`src/rtl/pipelined_mul_acc_if.sv`:
```
// rtl/pipelined_mul_acc_if.sv - operand/result bundle for pipelined_mul_acc
//
// Carries the clock enable, the qualified operand beat (i_valid, a, b,
// acc_en, clr) and the registered result (o, o_valid, ovf).
//   master : drives ce/i_valid/a/b/acc_en/clr, observes o/o_valid/ovf
//   slave  : the multiply/accumulate pipeline
interface pipelined_mul_acc_if #(
    parameter int WIDTH = 16,
    parameter int OUT_W = 40
);
    logic             ce;
    logic             i_valid;
    logic [WIDTH-1:0] a;
    logic [WIDTH-1:0] b;
    logic             acc_en;
    logic             clr;
    logic [OUT_W-1:0] o;
    logic             o_valid;
    logic             ovf;

    modport master (
        output ce, i_valid, a, b, acc_en, clr,
        input  o, o_valid, ovf
    );

    modport slave (
        input  ce, i_valid, a, b, acc_en, clr,
        output o, o_valid, ovf
    );
endinterface

```
`src/rtl/pipelined_mul_acc.sv`:
```
// rtl/pipelined_mul_acc.sv - parametrised multiply/accumulate pipeline
//
// Unsigned a*b, zero-extended to OUT_W, optionally added to the running
// accumulator. DEPTH register stages from operand to o:
//   DEPTH=1 : accumulator only (multiply is combinational into it)
//   DEPTH=2 : product register + accumulator
//   DEPTH=3 : operand register + product register + accumulator
//   DEPTH=4 : two operand registers + product register + accumulator
// A valid bit and the acc_en/clr controls travel alongside each beat.
//
// Ports:
//   clk    rising-edge clock
//   rst_n  asynchronous active-low reset, clears every stage and o/o_valid/ovf
//   bus    pipelined_mul_acc_if.slave
//            ce      0 freezes all stages including valid bits
//            i_valid qualifies a/b/acc_en/clr this cycle
//            a, b    WIDTH-bit unsigned operands
//            acc_en  1: o <= o + a*b, 0: o <= a*b
//            clr     restart from a*b, overrides acc_en
//            o       OUT_W-bit result register
//            o_valid o holds a new result this cycle
//            ovf     the result on o overflowed OUT_W
//
// Build option PIPELINED_MUL_ACC_SATURATE_EN:
//   defined   - an accumulate carry-out clamps o to all ones (ovf=1)
//   undefined - o wraps modulo 2^OUT_W (ovf=1 on the wrapping result)
module pipelined_mul_acc #(
    parameter int WIDTH = 16,
    parameter int DEPTH = 3,
    parameter int OUT_W = 40
) (
    input  logic                    clk,
    input  logic                    rst_n,
    pipelined_mul_acc_if.slave      bus
);
    // Operand stages sit ahead of the multiply only for DEPTH>=3.
    localparam int N_OP = (DEPTH >= 3) ? DEPTH - 2 : 0;
    localparam int P_W  = 2 * WIDTH;

    // Index 0 is the raw input; index k is the output of operand stage k.
    logic [WIDTH-1:0] w_op_a   [0:N_OP];
    logic [WIDTH-1:0] w_op_b   [0:N_OP];
    logic             w_op_v   [0:N_OP];
    logic             w_op_acc [0:N_OP];
    logic             w_op_clr [0:N_OP];

    assign w_op_a[0]   = bus.a;
    assign w_op_b[0]   = bus.b;
    assign w_op_v[0]   = bus.i_valid;
    assign w_op_acc[0] = bus.acc_en;
    assign w_op_clr[0] = bus.clr;

    genvar gi;
    generate
        for (gi = 1; gi <= N_OP; gi++) begin : g_op
            logic [WIDTH-1:0] r_a;
            logic [WIDTH-1:0] r_b;
            logic             r_v;
            logic             r_acc;
            logic             r_clr;

            // Data moves even when invalid; only the valid bit gates the accumulator.
            always_ff @(posedge clk or negedge rst_n) begin
                if (!rst_n) begin
                    r_a   <= '0;
                    r_b   <= '0;
                    r_v   <= 1'b0;
                    r_acc <= 1'b0;
                    r_clr <= 1'b0;
                end else if (bus.ce) begin
                    r_a   <= w_op_a[gi-1];
                    r_b   <= w_op_b[gi-1];
                    r_v   <= w_op_v[gi-1];
                    r_acc <= w_op_acc[gi-1];
                    r_clr <= w_op_clr[gi-1];
                end
            end

            assign w_op_a[gi]   = r_a;
            assign w_op_b[gi]   = r_b;
            assign w_op_v[gi]   = r_v;
            assign w_op_acc[gi] = r_acc;
            assign w_op_clr[gi] = r_clr;
        end
    endgenerate

    // Full-width unsigned product of the last operand stage.
    logic [P_W-1:0] w_mul;
    assign w_mul = P_W'(w_op_a[N_OP]) * P_W'(w_op_b[N_OP]);

    // Product as seen by the accumulator stage.
    logic [P_W-1:0] w_fin_p;
    logic           w_fin_v;
    logic           w_fin_acc;
    logic           w_fin_clr;

    generate
        if (DEPTH >= 2) begin : g_prod
            logic [P_W-1:0] r_prod;
            logic           r_v;
            logic           r_acc;
            logic           r_clr;

            always_ff @(posedge clk or negedge rst_n) begin
                if (!rst_n) begin
                    r_prod <= '0;
                    r_v    <= 1'b0;
                    r_acc  <= 1'b0;
                    r_clr  <= 1'b0;
                end else if (bus.ce) begin
                    r_prod <= w_mul;
                    r_v    <= w_op_v[N_OP];
                    r_acc  <= w_op_acc[N_OP];
                    r_clr  <= w_op_clr[N_OP];
                end
            end

            assign w_fin_p   = r_prod;
            assign w_fin_v   = r_v;
            assign w_fin_acc = r_acc;
            assign w_fin_clr = r_clr;
        end else begin : g_no_prod
            assign w_fin_p   = w_mul;
            assign w_fin_v   = w_op_v[N_OP];
            assign w_fin_acc = w_op_acc[N_OP];
            assign w_fin_clr = w_op_clr[N_OP];
        end
    endgenerate

    // Accumulator stage. The sum is one bit wider than o so its top bit is
    // the carry-out that signals overflow.
    logic [OUT_W-1:0] r_o;
    logic             r_o_valid;
    logic             r_ovf;

    logic [OUT_W-1:0] w_p_ext;
    logic [OUT_W:0]   w_sum;
    logic [OUT_W-1:0] w_o_next;
    logic             w_ovf_next;

    assign w_p_ext = OUT_W'(w_fin_p);
    assign w_sum   = {1'b0, r_o} + {1'b0, w_p_ext};

    always_comb begin
        // A product alone always fits in OUT_W, so restarting never overflows.
        w_o_next   = w_p_ext;
        w_ovf_next = 1'b0;
        if (w_fin_acc && !w_fin_clr) begin
`ifdef PIPELINED_MUL_ACC_SATURATE_EN
            if (w_sum[OUT_W]) begin
                w_o_next   = '1;
                w_ovf_next = 1'b1;
            end else begin
                w_o_next   = w_sum[OUT_W-1:0];
            end
`else
            w_o_next   = w_sum[OUT_W-1:0];
            w_ovf_next = w_sum[OUT_W];
`endif
        end
    end

    always_ff @(posedge clk or negedge rst_n) begin
        if (!rst_n) begin
            r_o       <= '0;
            r_o_valid <= 1'b0;
            r_ovf     <= 1'b0;
        end else if (bus.ce) begin
            r_o_valid <= w_fin_v;
            if (w_fin_v) begin
                r_o   <= w_o_next;
                r_ovf <= w_ovf_next;
            end else begin
                // Bubble: o keeps the last result, the overflow flag is per-result.
                r_ovf <= 1'b0;
            end
        end
    end

    assign bus.o       = r_o;
    assign bus.o_valid = r_o_valid;
    assign bus.ovf     = r_ovf;
endmodule
```
`src/flat_wrapper.sv`:
```
// flat-port wrapper written by rule: the top's interface ports become plain ports
module pipelined_mul_acc_flat 
#(
    parameter int WIDTH = 16,
    parameter int DEPTH = 3,
    parameter int OUT_W = 40
)
  (clk, rst_n, bus_ce, bus_i_valid, bus_a, bus_b, bus_acc_en, bus_clr, bus_o, bus_o_valid, bus_ovf);
  pipelined_mul_acc_if #(.WIDTH(WIDTH), .OUT_W(OUT_W)) bus_i ();
  input  logic clk;
  input  logic rst_n;
  input wire logic [$bits(bus_i.ce)-1:0] bus_ce;
  input wire logic [$bits(bus_i.i_valid)-1:0] bus_i_valid;
  input wire logic [$bits(bus_i.a)-1:0] bus_a;
  input wire logic [$bits(bus_i.b)-1:0] bus_b;
  input wire logic [$bits(bus_i.acc_en)-1:0] bus_acc_en;
  input wire logic [$bits(bus_i.clr)-1:0] bus_clr;
  output wire logic [$bits(bus_i.o)-1:0] bus_o;
  output wire logic [$bits(bus_i.o_valid)-1:0] bus_o_valid;
  output wire logic [$bits(bus_i.ovf)-1:0] bus_ovf;
  assign bus_i.ce = bus_ce;
  assign bus_i.i_valid = bus_i_valid;
  assign bus_i.a = bus_a;
  assign bus_i.b = bus_b;
  assign bus_i.acc_en = bus_acc_en;
  assign bus_i.clr = bus_clr;
  assign bus_o = bus_i.o;
  assign bus_o_valid = bus_i.o_valid;
  assign bus_ovf = bus_i.ovf;
  pipelined_mul_acc #(.WIDTH(WIDTH), .DEPTH(DEPTH), .OUT_W(OUT_W)) u_core (.clk(clk), .rst_n(rst_n), .bus(bus_i));
endmodule
```
`config.mk`:
```
export PLATFORM = asap7
export DESIGN_NAME = pipelined_mul_acc_flat
export DESIGN_NICKNAME = d
export VERILOG_FILES = /design/src/rtl/pipelined_mul_acc_if.sv /design/src/rtl/pipelined_mul_acc.sv /design/src/flat_wrapper.sv
export SDC_FILE = /design/constraint.sdc
export NUM_CORES = 1
export LEC_CHECK = 0
export BUFFER_PORTS_ARGS = -buffer_cell BUFx2_ASAP7_75t_R
export CAP_MARGIN = 20
export CORE_ASPECT_RATIO = 1.75
export CORE_MARGIN = 1
export CORE_UTILIZATION = 50
export CORNER = BC
export CTS_CLUSTER_DIAMETER = 10
export DETAILED_ROUTE_END_ITERATION = 12
export GPL_TIMING_DRIVEN = 0
export PLACE_DENSITY = 0.69
export SYNTH_ARGS = -nofsm -noshare
export SYNTH_HDL_FRONTEND = slang
export SYNTH_SLANG_ARGS = --single-unit
```
`constraint.sdc`:
```
# times in ps, capacitances in fF
create_clock -name clk -period 790 [get_ports clk]
set_input_delay 158 -clock clk [delete_from_list [all_inputs] [get_ports clk]]
set_output_delay 158 -clock clk [all_outputs]
set_load 1 [all_outputs]
```
==> run_results.csv, run 1 <==
group,metric,value,unit
run_status,status,"complete, no violations",
timing,setup_viol,0,
logic_synthesis,ys_seq_area_frac,0.179,
pwr,p_comb_frac,0.881,
routing,vias_per_cell,6.73,
floorplanning,start_util,0.504,
pwr,power_frac_seq,0.085,
worst_setup_path,start_kind,"flip-flop",
clock_tree,cts_sinks,112,
timing,final_max_slew_viol_count,0,
worst_setup_path,rr_worst_depth,23,
pwr,swShare,0.466,
min_path,hp-class,"reg -> reg",
cells_and_area,regArea,42.5,µm²
cells_and_area,drive_gt1_frac,0.303,
worst_setup_path,crit_path_end_kind,"flip-flop",
placement,dpl_worst_slack,90.3,ps
worst_setup_path,rr_endpoint,"u_core.g_prod.r_prod[31]",
cells_and_area,fin_util,0.548,
routing,vias,16500,
clock_tree,cts_made_buffers,9,
timing,slew-limit-headroom,0.636,
pwr,irDropWorstVdd,9.05,mV
worst_setup_path,worstPathCellList,"BUFx2 > BUFx2 > NOR2x1 > FAx1 > INVx1 > FAx1 > INVx1 > FAx1 > INVx1 > FAx1 > INVx1 > FAx1 > INVx1 > FAx1 > XOR2x2 > AND3x1 > AND4x1 > AO211x2 > AND4x1 > OR5x1 > AND3x1 > OA21x2 > OA22x2",
floorplanning,dieHeight,30.8,µm
timing,fmax,1.42,GHz
timing,fin_ws,85.0,ps
timing,setup_tns,0,ps
routing,first_iter_violations,337,
global_routing,grt_pass1_wl,7890,µm
timing,final.period_utilization,0.892,
global_routing,gr-usage-all-layers,0.107,
worst_setup_path,cp.required,822,ps
cells_and_area,final.fill_count,2628,
logic_synthesis,ys.flop_type,"DFFASRHQNx1",
floorplanning,dieArea,568,µm²
global_routing,grt_max_degree,49,
floorplanning,core,470,µm²
routing,routed_wirelength,4940,µm
pwr,pwr-share-clk,0.035,
clock_tree,root_buffer,"BUFx8",
worst_setup_path,critical_path_class,"reg -> reg",
logic_synthesis,syn_area_per_cell,0.117,µm²
worst_setup_path,critPathMaxFanout,10,
global_routing,grt_pass1_vias,15900,
timing,rsz0062_at_grt,"false",
worst_setup_path,cpLargestDelayFamily,"adder cells",
clock_tree,cts_max_path_buffers,2,
worst_setup_path,crit_top_cell,"FAx1",
floorplanning,num_rows,106,
logic_synthesis,ys_ff_latch,112,
worst_setup_path,critical_path_arrival,737,ps
routing,ant_nets,0,
global_routing,grt.overflow.total,0,
routing,drcViolationCount,0,
pwr,cell_internal_pwr,2.34,mW
timing,period_minus_slack,705,ps
clock_tree,h-tree-depth,3,
clock_tree,cts_resized,0,
pwr,pwr_density_cell,17100,nW/µm²
worst_setup_path,r2r_slack,85,ps
worst_setup_path,slowest_stage,"FAx1",
placement,hpwl,4260,µm
clock_tree,clk_pin_slew,18,ps
logic_synthesis,syn_inst,2027,
floorplanning,ios,80,
logic_synthesis,yosys_warnings,1,
routing,drt_first_pass_iters,4,
timing,worstMarginPinSlew,116,ps
min_path,hold-path-endpoint,"u_core.bus.ovf",
logic_synthesis,synthArstFlopShare,1.00,
clock_tree,cts_tree,"done",
min_path,min_from,"u_core.bus.ovf",
logic_synthesis,synth_cell_types,48,
min_path,min_path_cells,1,
placement,dpl_cell_area,254,µm²
cells_and_area,diodes,0,
logic_synthesis,syn_area,237,µm²
floorplanning,die_x,18.5,µm
pwr,power.switching,2.05,mW
cells_and_area,fin_area,258,µm²
clock_tree,clock_latency,48,ps
cells_and_area,syn_to_final_growth,8.72,%
routing,wire_per_inst,2.02,µm
cells_and_area,multi_input_area,166,µm²
clock_tree,cts_setup_buffers,0,
worst_setup_path,max_stage_delay,71,ps
job,drv_cap,0,
timing,finalClockSkew,5.57,ps
timing,report.final.hold_viol_count,0,
placement,numPortBuffers,78,
worst_setup_path,worstReg2RegStart,"u_core.g_op[1].r_a[14]",
clock_tree,hold_buffers,0,
timing,hold-worst-slack,39.0,ps
cells_and_area,final_nets,2460,
placement,gp_congestion,0.585,
pwr,p_leak,158,nW
worst_setup_path,cp_num_buf_inv,7,
[how the worst max path moves through the flow]
stage	start	to	cells after the start
2_1_floorplan	u_core.g_op[1].r_a[15]	u_core.g_prod.r_prod[31]	23
3_3_place_gp	u_core.g_op[1].r_a[15]	u_core.g_prod.r_prod[31]	23
3_5_place_dp	u_core.g_op[1].r_a[14]	u_core.g_prod.r_prod[31]	23
4_1_cts	u_core.g_op[1].r_a[14]	u_core.g_prod.r_prod[31]	23
5_1_grt	u_core.g_op[1].r_a[14]	u_core.g_prod.r_prod[31]	23
6_report	u_core.g_op[1].r_a[14]	u_core.g_prod.r_prod[31]	23
[power groups by stage]
| stage | registers [mW] | clock network [mW] | logic (mW) |
|---|---|---|---|
| 3_5_place_dp | 0.377 | 0 | 3.87 |
| 4_1_cts | 0.372 | 0.155 | 3.87 |
| 6_report | 0.372 | 0.153 | 3.87 |
| 5_1_grt | 0.377 | 0.162 | 4.03 |
| 3_3_place_gp | 0.376 | 0 | 3.83 |
| 2_1_floorplan | 0.367 | 0 | 3.58 |
[flip-flops by register name, summed over array words and instances, names as in the netlist]
signal / count
u_core.bus.o_valid: 1
u_core.bus.o: 40
u_core.g_op.r_v: 1
u_core.g_prod.r_prod: 32
u_core.g_op.r_b: 16
u_core.g_prod.r_clr: 1
u_core.g_prod.r_v: 1
u_core.bus.ovf: 1
u_core.g_op.r_acc: 1
u_core.g_op.r_clr: 1
u_core.g_prod.r_acc: 1
u_core.g_op.r_a: 16
[cell usage in the layout, fill, tap and decap left out, types with 64 or more instances in the layout]
cell and instances:
NOR2x1 326, BUFx2 196, AO21x1 99, DFFASRHQNx1 112
TIEHIx1 112, OA21x2 64, XOR2x2 78, INVx1 412
XNOR2x2 80, NAND2x1 75, FAx1 193
[logic make-up (layout without fill, tap and decap cells)]
group / Yosys count / in the layout / share of synthesized area
and+or+nand+nor: 654 / 654 / 0.250
buffers and inverters: 543 / 639 / 0.119
AOI/OAI and AO/OA: 311 / 311 / 0.147
adders and majority gates: 244 / 244 / 0.195
xor gates and xnor gates: 162 / 162 / 0.110
DFF: 112 / 112 / 0.179
other: 1 / 112 / 0.000185
[Yosys cell counts (2+ instances only)]
master	n	area, µm²
DFFASRHQNx1	112	42.5
OA22x2	10	1.46
AO22x1	4	0.525
BUFx2	119	8.68
XNOR2x1	4	0.700
NAND3x1	10	1.60
AND2x4	2	0.292
AO32x1	10	1.17
OA211x2	38	4.43
FAx1	193	39.4
OA21x2	64	6.53
AND3x1	37	3.24
AOI211x1	6	1.05
OAI22x1	6	0.875
OAI21x1	28	3.27
OR5x1	2	0.233
XOR2x2	78	12.5
NAND2x1	75	6.56
OR2x2	58	5.07
AOI21x1	20	2.33
BUFx4f	3	0.350
AO221x1	3	0.437
OA31x2	2	0.437
NOR3x1	6	0.962
OR4x1	25	2.55
AO21x1	99	8.66
BUFx6f	6	0.875
AND2x2	51	4.46
OR3x1	51	4.46
AOI221x1	2	0.408
OA222x2	6	1.05
AOI22x1	7	1.02
NOR2x1	326	28.5
AO211x2	3	0.700
MAJx2	51	6.69
INVx1	412	18.0
AND4x1	6	0.612
XNOR2x2	80	12.8
BUFx3	3	0.262
[metal layers]
layer	vias up	part of all wire	wire length, µm	track usage
M1	6113	-	-	-
M2	9552	0.31	1510	0.202
M3	714	0.61	3010	0.269
M4	84	0.057	279	0.0110
M5	0	0.027	133	0.0253
M6	0	0	0	0
M7	-	0	0	0
[through the flow]
stage               cells  total power [mW]
finish               2446              4.39
global route         2446              4.56
CTS                  2446              4.40
detailed placement   2430              4.25
global placement     2428              4.21
floorplan            2138              3.94
[worst reg2reg max path, delay by kind of cell, from the launching register on]
kind	cells	stage delay (ps)
compound gates	3	58
xor+xnor	1	45
fa+ha+maj	6	245
buf+inv	7	138
flops	1	57
simple gates	6	148
[layout make-up]
type,count,area share
buffer,131,0.0395
clock buffer,10,0.00702
clock inverter,6,0.00572
inverter,412,0.0700
multi-input combinational,1371,0.645
sequential,112,0.165
tap,212,0.0240
tie,112,0.0190
timing repair buffer,80,0.0246
Note: power is estimated with default switching activity, not from simulation.
==> run 2, diff against run 1 <==
--- a/config.mk
+++ b/config.mk
@@ -5,6 +5,7 @@
 export SDC_FILE = /design/constraint.sdc
 export NUM_CORES = 1
 export LEC_CHECK = 0
+export ABC_AREA = 1
 export BUFFER_PORTS_ARGS = -buffer_cell BUFx2_ASAP7_75t_R
 export CAP_MARGIN = 20
 export CORE_ASPECT_RATIO = 1.75
==> run_results.csv, run 2 <==
group,metric,value,unit
floorplanning,die_x,18.0,µm
clock_tree,cts_setup_buffers,0,
floorplanning,dieHeight,30.0,µm
worst_setup_path,cp.required,821,ps
global_routing,busiest_layer,"M3",
clock_tree,cts_max_path_buffers,2,
timing,setup_viol,0,
logic_synthesis,synth_top_area_share,0.190,
routing,drcViolationCount,0,
cells_and_area,final_nets,2376,
timing,finalClockSkew,4.82,ps
worst_setup_path,critical_path_arrival,670,ps
timing,setup_tns,0,ps
placement,dpl_cell_area,241,µm²
cells_and_area,fin_area,243,µm²
global_routing,m2_usage,0.203,
timing,rsz0062_at_grt,"false",
timing,worstMarginPinSlew,115,ps
logic_synthesis,synth_common_cells,"462 x INVx1, 415 x NOR2x1, 193 x FAx1, 133 x AO21x1, 132 x XOR2x2",
placement,gp_congestion,0.588,
global_routing,use_m4,0.0145,
cells_and_area,multi_input_area,152,µm²
logic_synthesis,ys_ff_latch,112,
routing,wire_per_inst,1.90,µm
cells_and_area,diodes,0,
global_routing,grt_use_m3,0.263,
min_path,hp-class,"reg -> reg",
clock_tree,clk_pin_slew,18,ps
floorplanning,core,443,µm²
pwr,p_leak,145,nW
clock_tree,cts_resized,0,
global_routing,grt_pass1_wl,7340,µm
cells_and_area,fin_util,0.548,
logic_synthesis,ys.flop_type,"DFFASRHQNx1",
logic_synthesis,syn_area,223,µm²
cells_and_area,drive_gt1_frac,0.239,
routing,vias,14900,
cells_and_area,regMostFlops,"u_core.bus.o",
job,drv_cap,0,
clock_tree,root_buffer,"BUFx8",
cells_and_area,top_regs,"u_core.bus.o x40, u_core.g_prod.r_prod x32",
global_routing,grt.overflow.total,0,
worst_setup_path,critical_path_class,"reg -> reg",
global_routing,grt_max_degree,53,
cells_and_area,syn_to_final_growth,8.64,%
placement,hpwl,3920,µm
clock_tree,cts_tree,"done",
routing,ant_nets,0,
routing,drt_first_pass_iters,4,
worst_setup_path,crit_path_end_kind,"flip-flop",
timing,final.period_utilization,0.809,
routing,vias_per_cell,6.32,
timing,report.final.hold_viol_count,0,
worst_setup_path,critPathMaxFanout,10,
floorplanning,num_rows,103,
clock_tree,clock_latency,47,ps
logic_synthesis,yosys_warnings,1,
pwr,pwr_density_cell,16200,nW/µm²
timing,slew-limit-headroom,0.640,
clock_tree,h-tree-depth,3,
worst_setup_path,start_kind,"flip-flop",
logic_synthesis,ys_seq_area_frac,0.190,
logic_synthesis,synthArstFlopShare,1.00,
run_status,status,"complete, no violations",
timing,period_minus_slack,639,ps
floorplanning,dieArea,539,µm²
timing,final_max_slew_viol_count,0,
routing,routed_wirelength,4480,µm
floorplanning,ios,80,
timing,fmax,1.56,GHz
routing,first_iter_violations,306,
clock_tree,hold_buffers,0,
floorplanning,start_util,0.504,
cells_and_area,final.fill_count,2498,
placement,numPortBuffers,79,
timing,hold-worst-slack,40.2,ps
clock_tree,cts_made_buffers,9,
logic_synthesis,syn_inst,1942,
cells_and_area,most-common-layout-cells,"462 x INVx1, 415 x NOR2x1, 193 x FAx1",
logic_synthesis,ys_top_cells_by_area,"DFFASRHQNx1 19%, FAx1 18%, NOR2x1 16%",
global_routing,grt_pass1_vias,15000,
cells_and_area,largest_reg_flops,40,
logic_synthesis,synth_top_area_cell,"DFFASRHQNx1",
logic_synthesis,syn_area_per_cell,0.115,µm²
global_routing,gr-usage-all-layers,0.106,
pwr,irDropWorstVdd,8.32,mV
logic_synthesis,synth_most_common_cell,"INVx1",
clock_tree,cts_sinks,112,
logic_synthesis,synth_cell_types,41,
worst_setup_path,r2r_slack,151,ps
cells_and_area,final_common_cell,"INVx1",
cells_and_area,regArea,42.5,µm²
run 2: changes by cell type after synthesis, sizes merged, moves of 26 or more:
| cell | before | now |
|---|---|---|
| OA211 | 38 | 2 |
| AOI21 | 20 | 46 |
| AO21 | 99 | 134 |
| XNOR2 | 84 | 28 |
| OR2 | 59 | 11 |
| NOR2 | 326 | 422 |
| INV | 412 | 475 |
| XOR2 | 78 | 135 |
| AND2 | 53 | 93 |
| OR3 | 52 | 1 |
| BUF | 131 | 95 |
| OA21 | 64 | 20 |
| MAJ | 51 | 9 |
run 2: critical path, stage by stage, from the launching register on:
cell and delay, ps:
DFFASRHQNx1 40, BUFx2 26, BUFx2 35, NOR2x1 19, FAx1 46, INVx1 13
FAx1 31, INVx1 12, FAx1 43, INVx1 14, FAx1 30, INVx1 14
FAx1 31, INVx1 14, FAx1 50, XOR2x2 38, AND2x2 17, NAND2x1 8
OR4x1 29, NAND2x1 12, AO21x1 23, AO21x1 19, AO21x1 15, XOR2x2 23
AO21x1 12
run 2: through the flow:
step | total power [mW] | setup slack, ps | instances
global route | 4.12 | 124 | 2354
global placement | 3.78 | 159 | 2338
detailed placement | 3.82 | 157 | 2340
floorplan | 3.55 | 204 | 2053
CTS | 3.95 | 149 | 2354
finish | 3.94 | 151 | 2354
run 2: layout make-up:
cell class,instances,share of cell area
multi-input cells,1259,0.628
repair buffers,81,0.0264
well taps,206,0.0248
plain buffers,95,0.0308
tie cells,112,0.0202
clock inverters,4,0.00150
clock buffers,10,0.00679
inverters,475,0.0870
flip-flops and latches,112,0.175
run 2: power breakdown:
part           switching [mW]  total, mW  internal [mW]
logic                    1.71       3.42           1.71
clock network          0.0774      0.134         0.0569
registers              0.0858      0.381          0.295
run 2: routing by layer:
| layer | routed length (µm) | share of wire |
|---|---|---|
| M2 | 1350 | 0.30 |
| M3 | 2710 | 0.60 |
| M4 | 306 | 0.068 |
| M5 | 110 | 0.025 |
| M6 | 0 | 0 |
| M7 | 0 | 0 |
run 2: kinds of logic after synthesis:
group | count (synthesis) | synth area share
simple gates | 609 | 0.247
compound gates | 285 | 0.136
fa+ha+maj | 202 | 0.182
flops | 112 | 0.190
buf+inv | 570 | 0.128
xor+xnor | 163 | 0.117
other cells | 1 | 0.000196
run 2: final timing paths:
| kind | start | cells past startpoint | endpoint |
|---|---|---|---|
| worst max register to register | u_core.g_op[1].r_b[1] | 24 | u_core.g_prod.r_prod[26] |
| worst max-delay path | u_core.g_op[1].r_b[1] | 24 | u_core.g_prod.r_prod[26] |
| worst min-delay path | u_core.bus.o[35] | 1 | u_core.bus.o[35] |
| min in group asynchronous | rst_n | 1 | u_core.bus.o[4] |
| max in group asynchronous | rst_n | 2 | u_core.g_op[1].r_b[9] |
| worst min register to register | u_core.bus.o[35] | 1 | u_core.bus.o[35] |
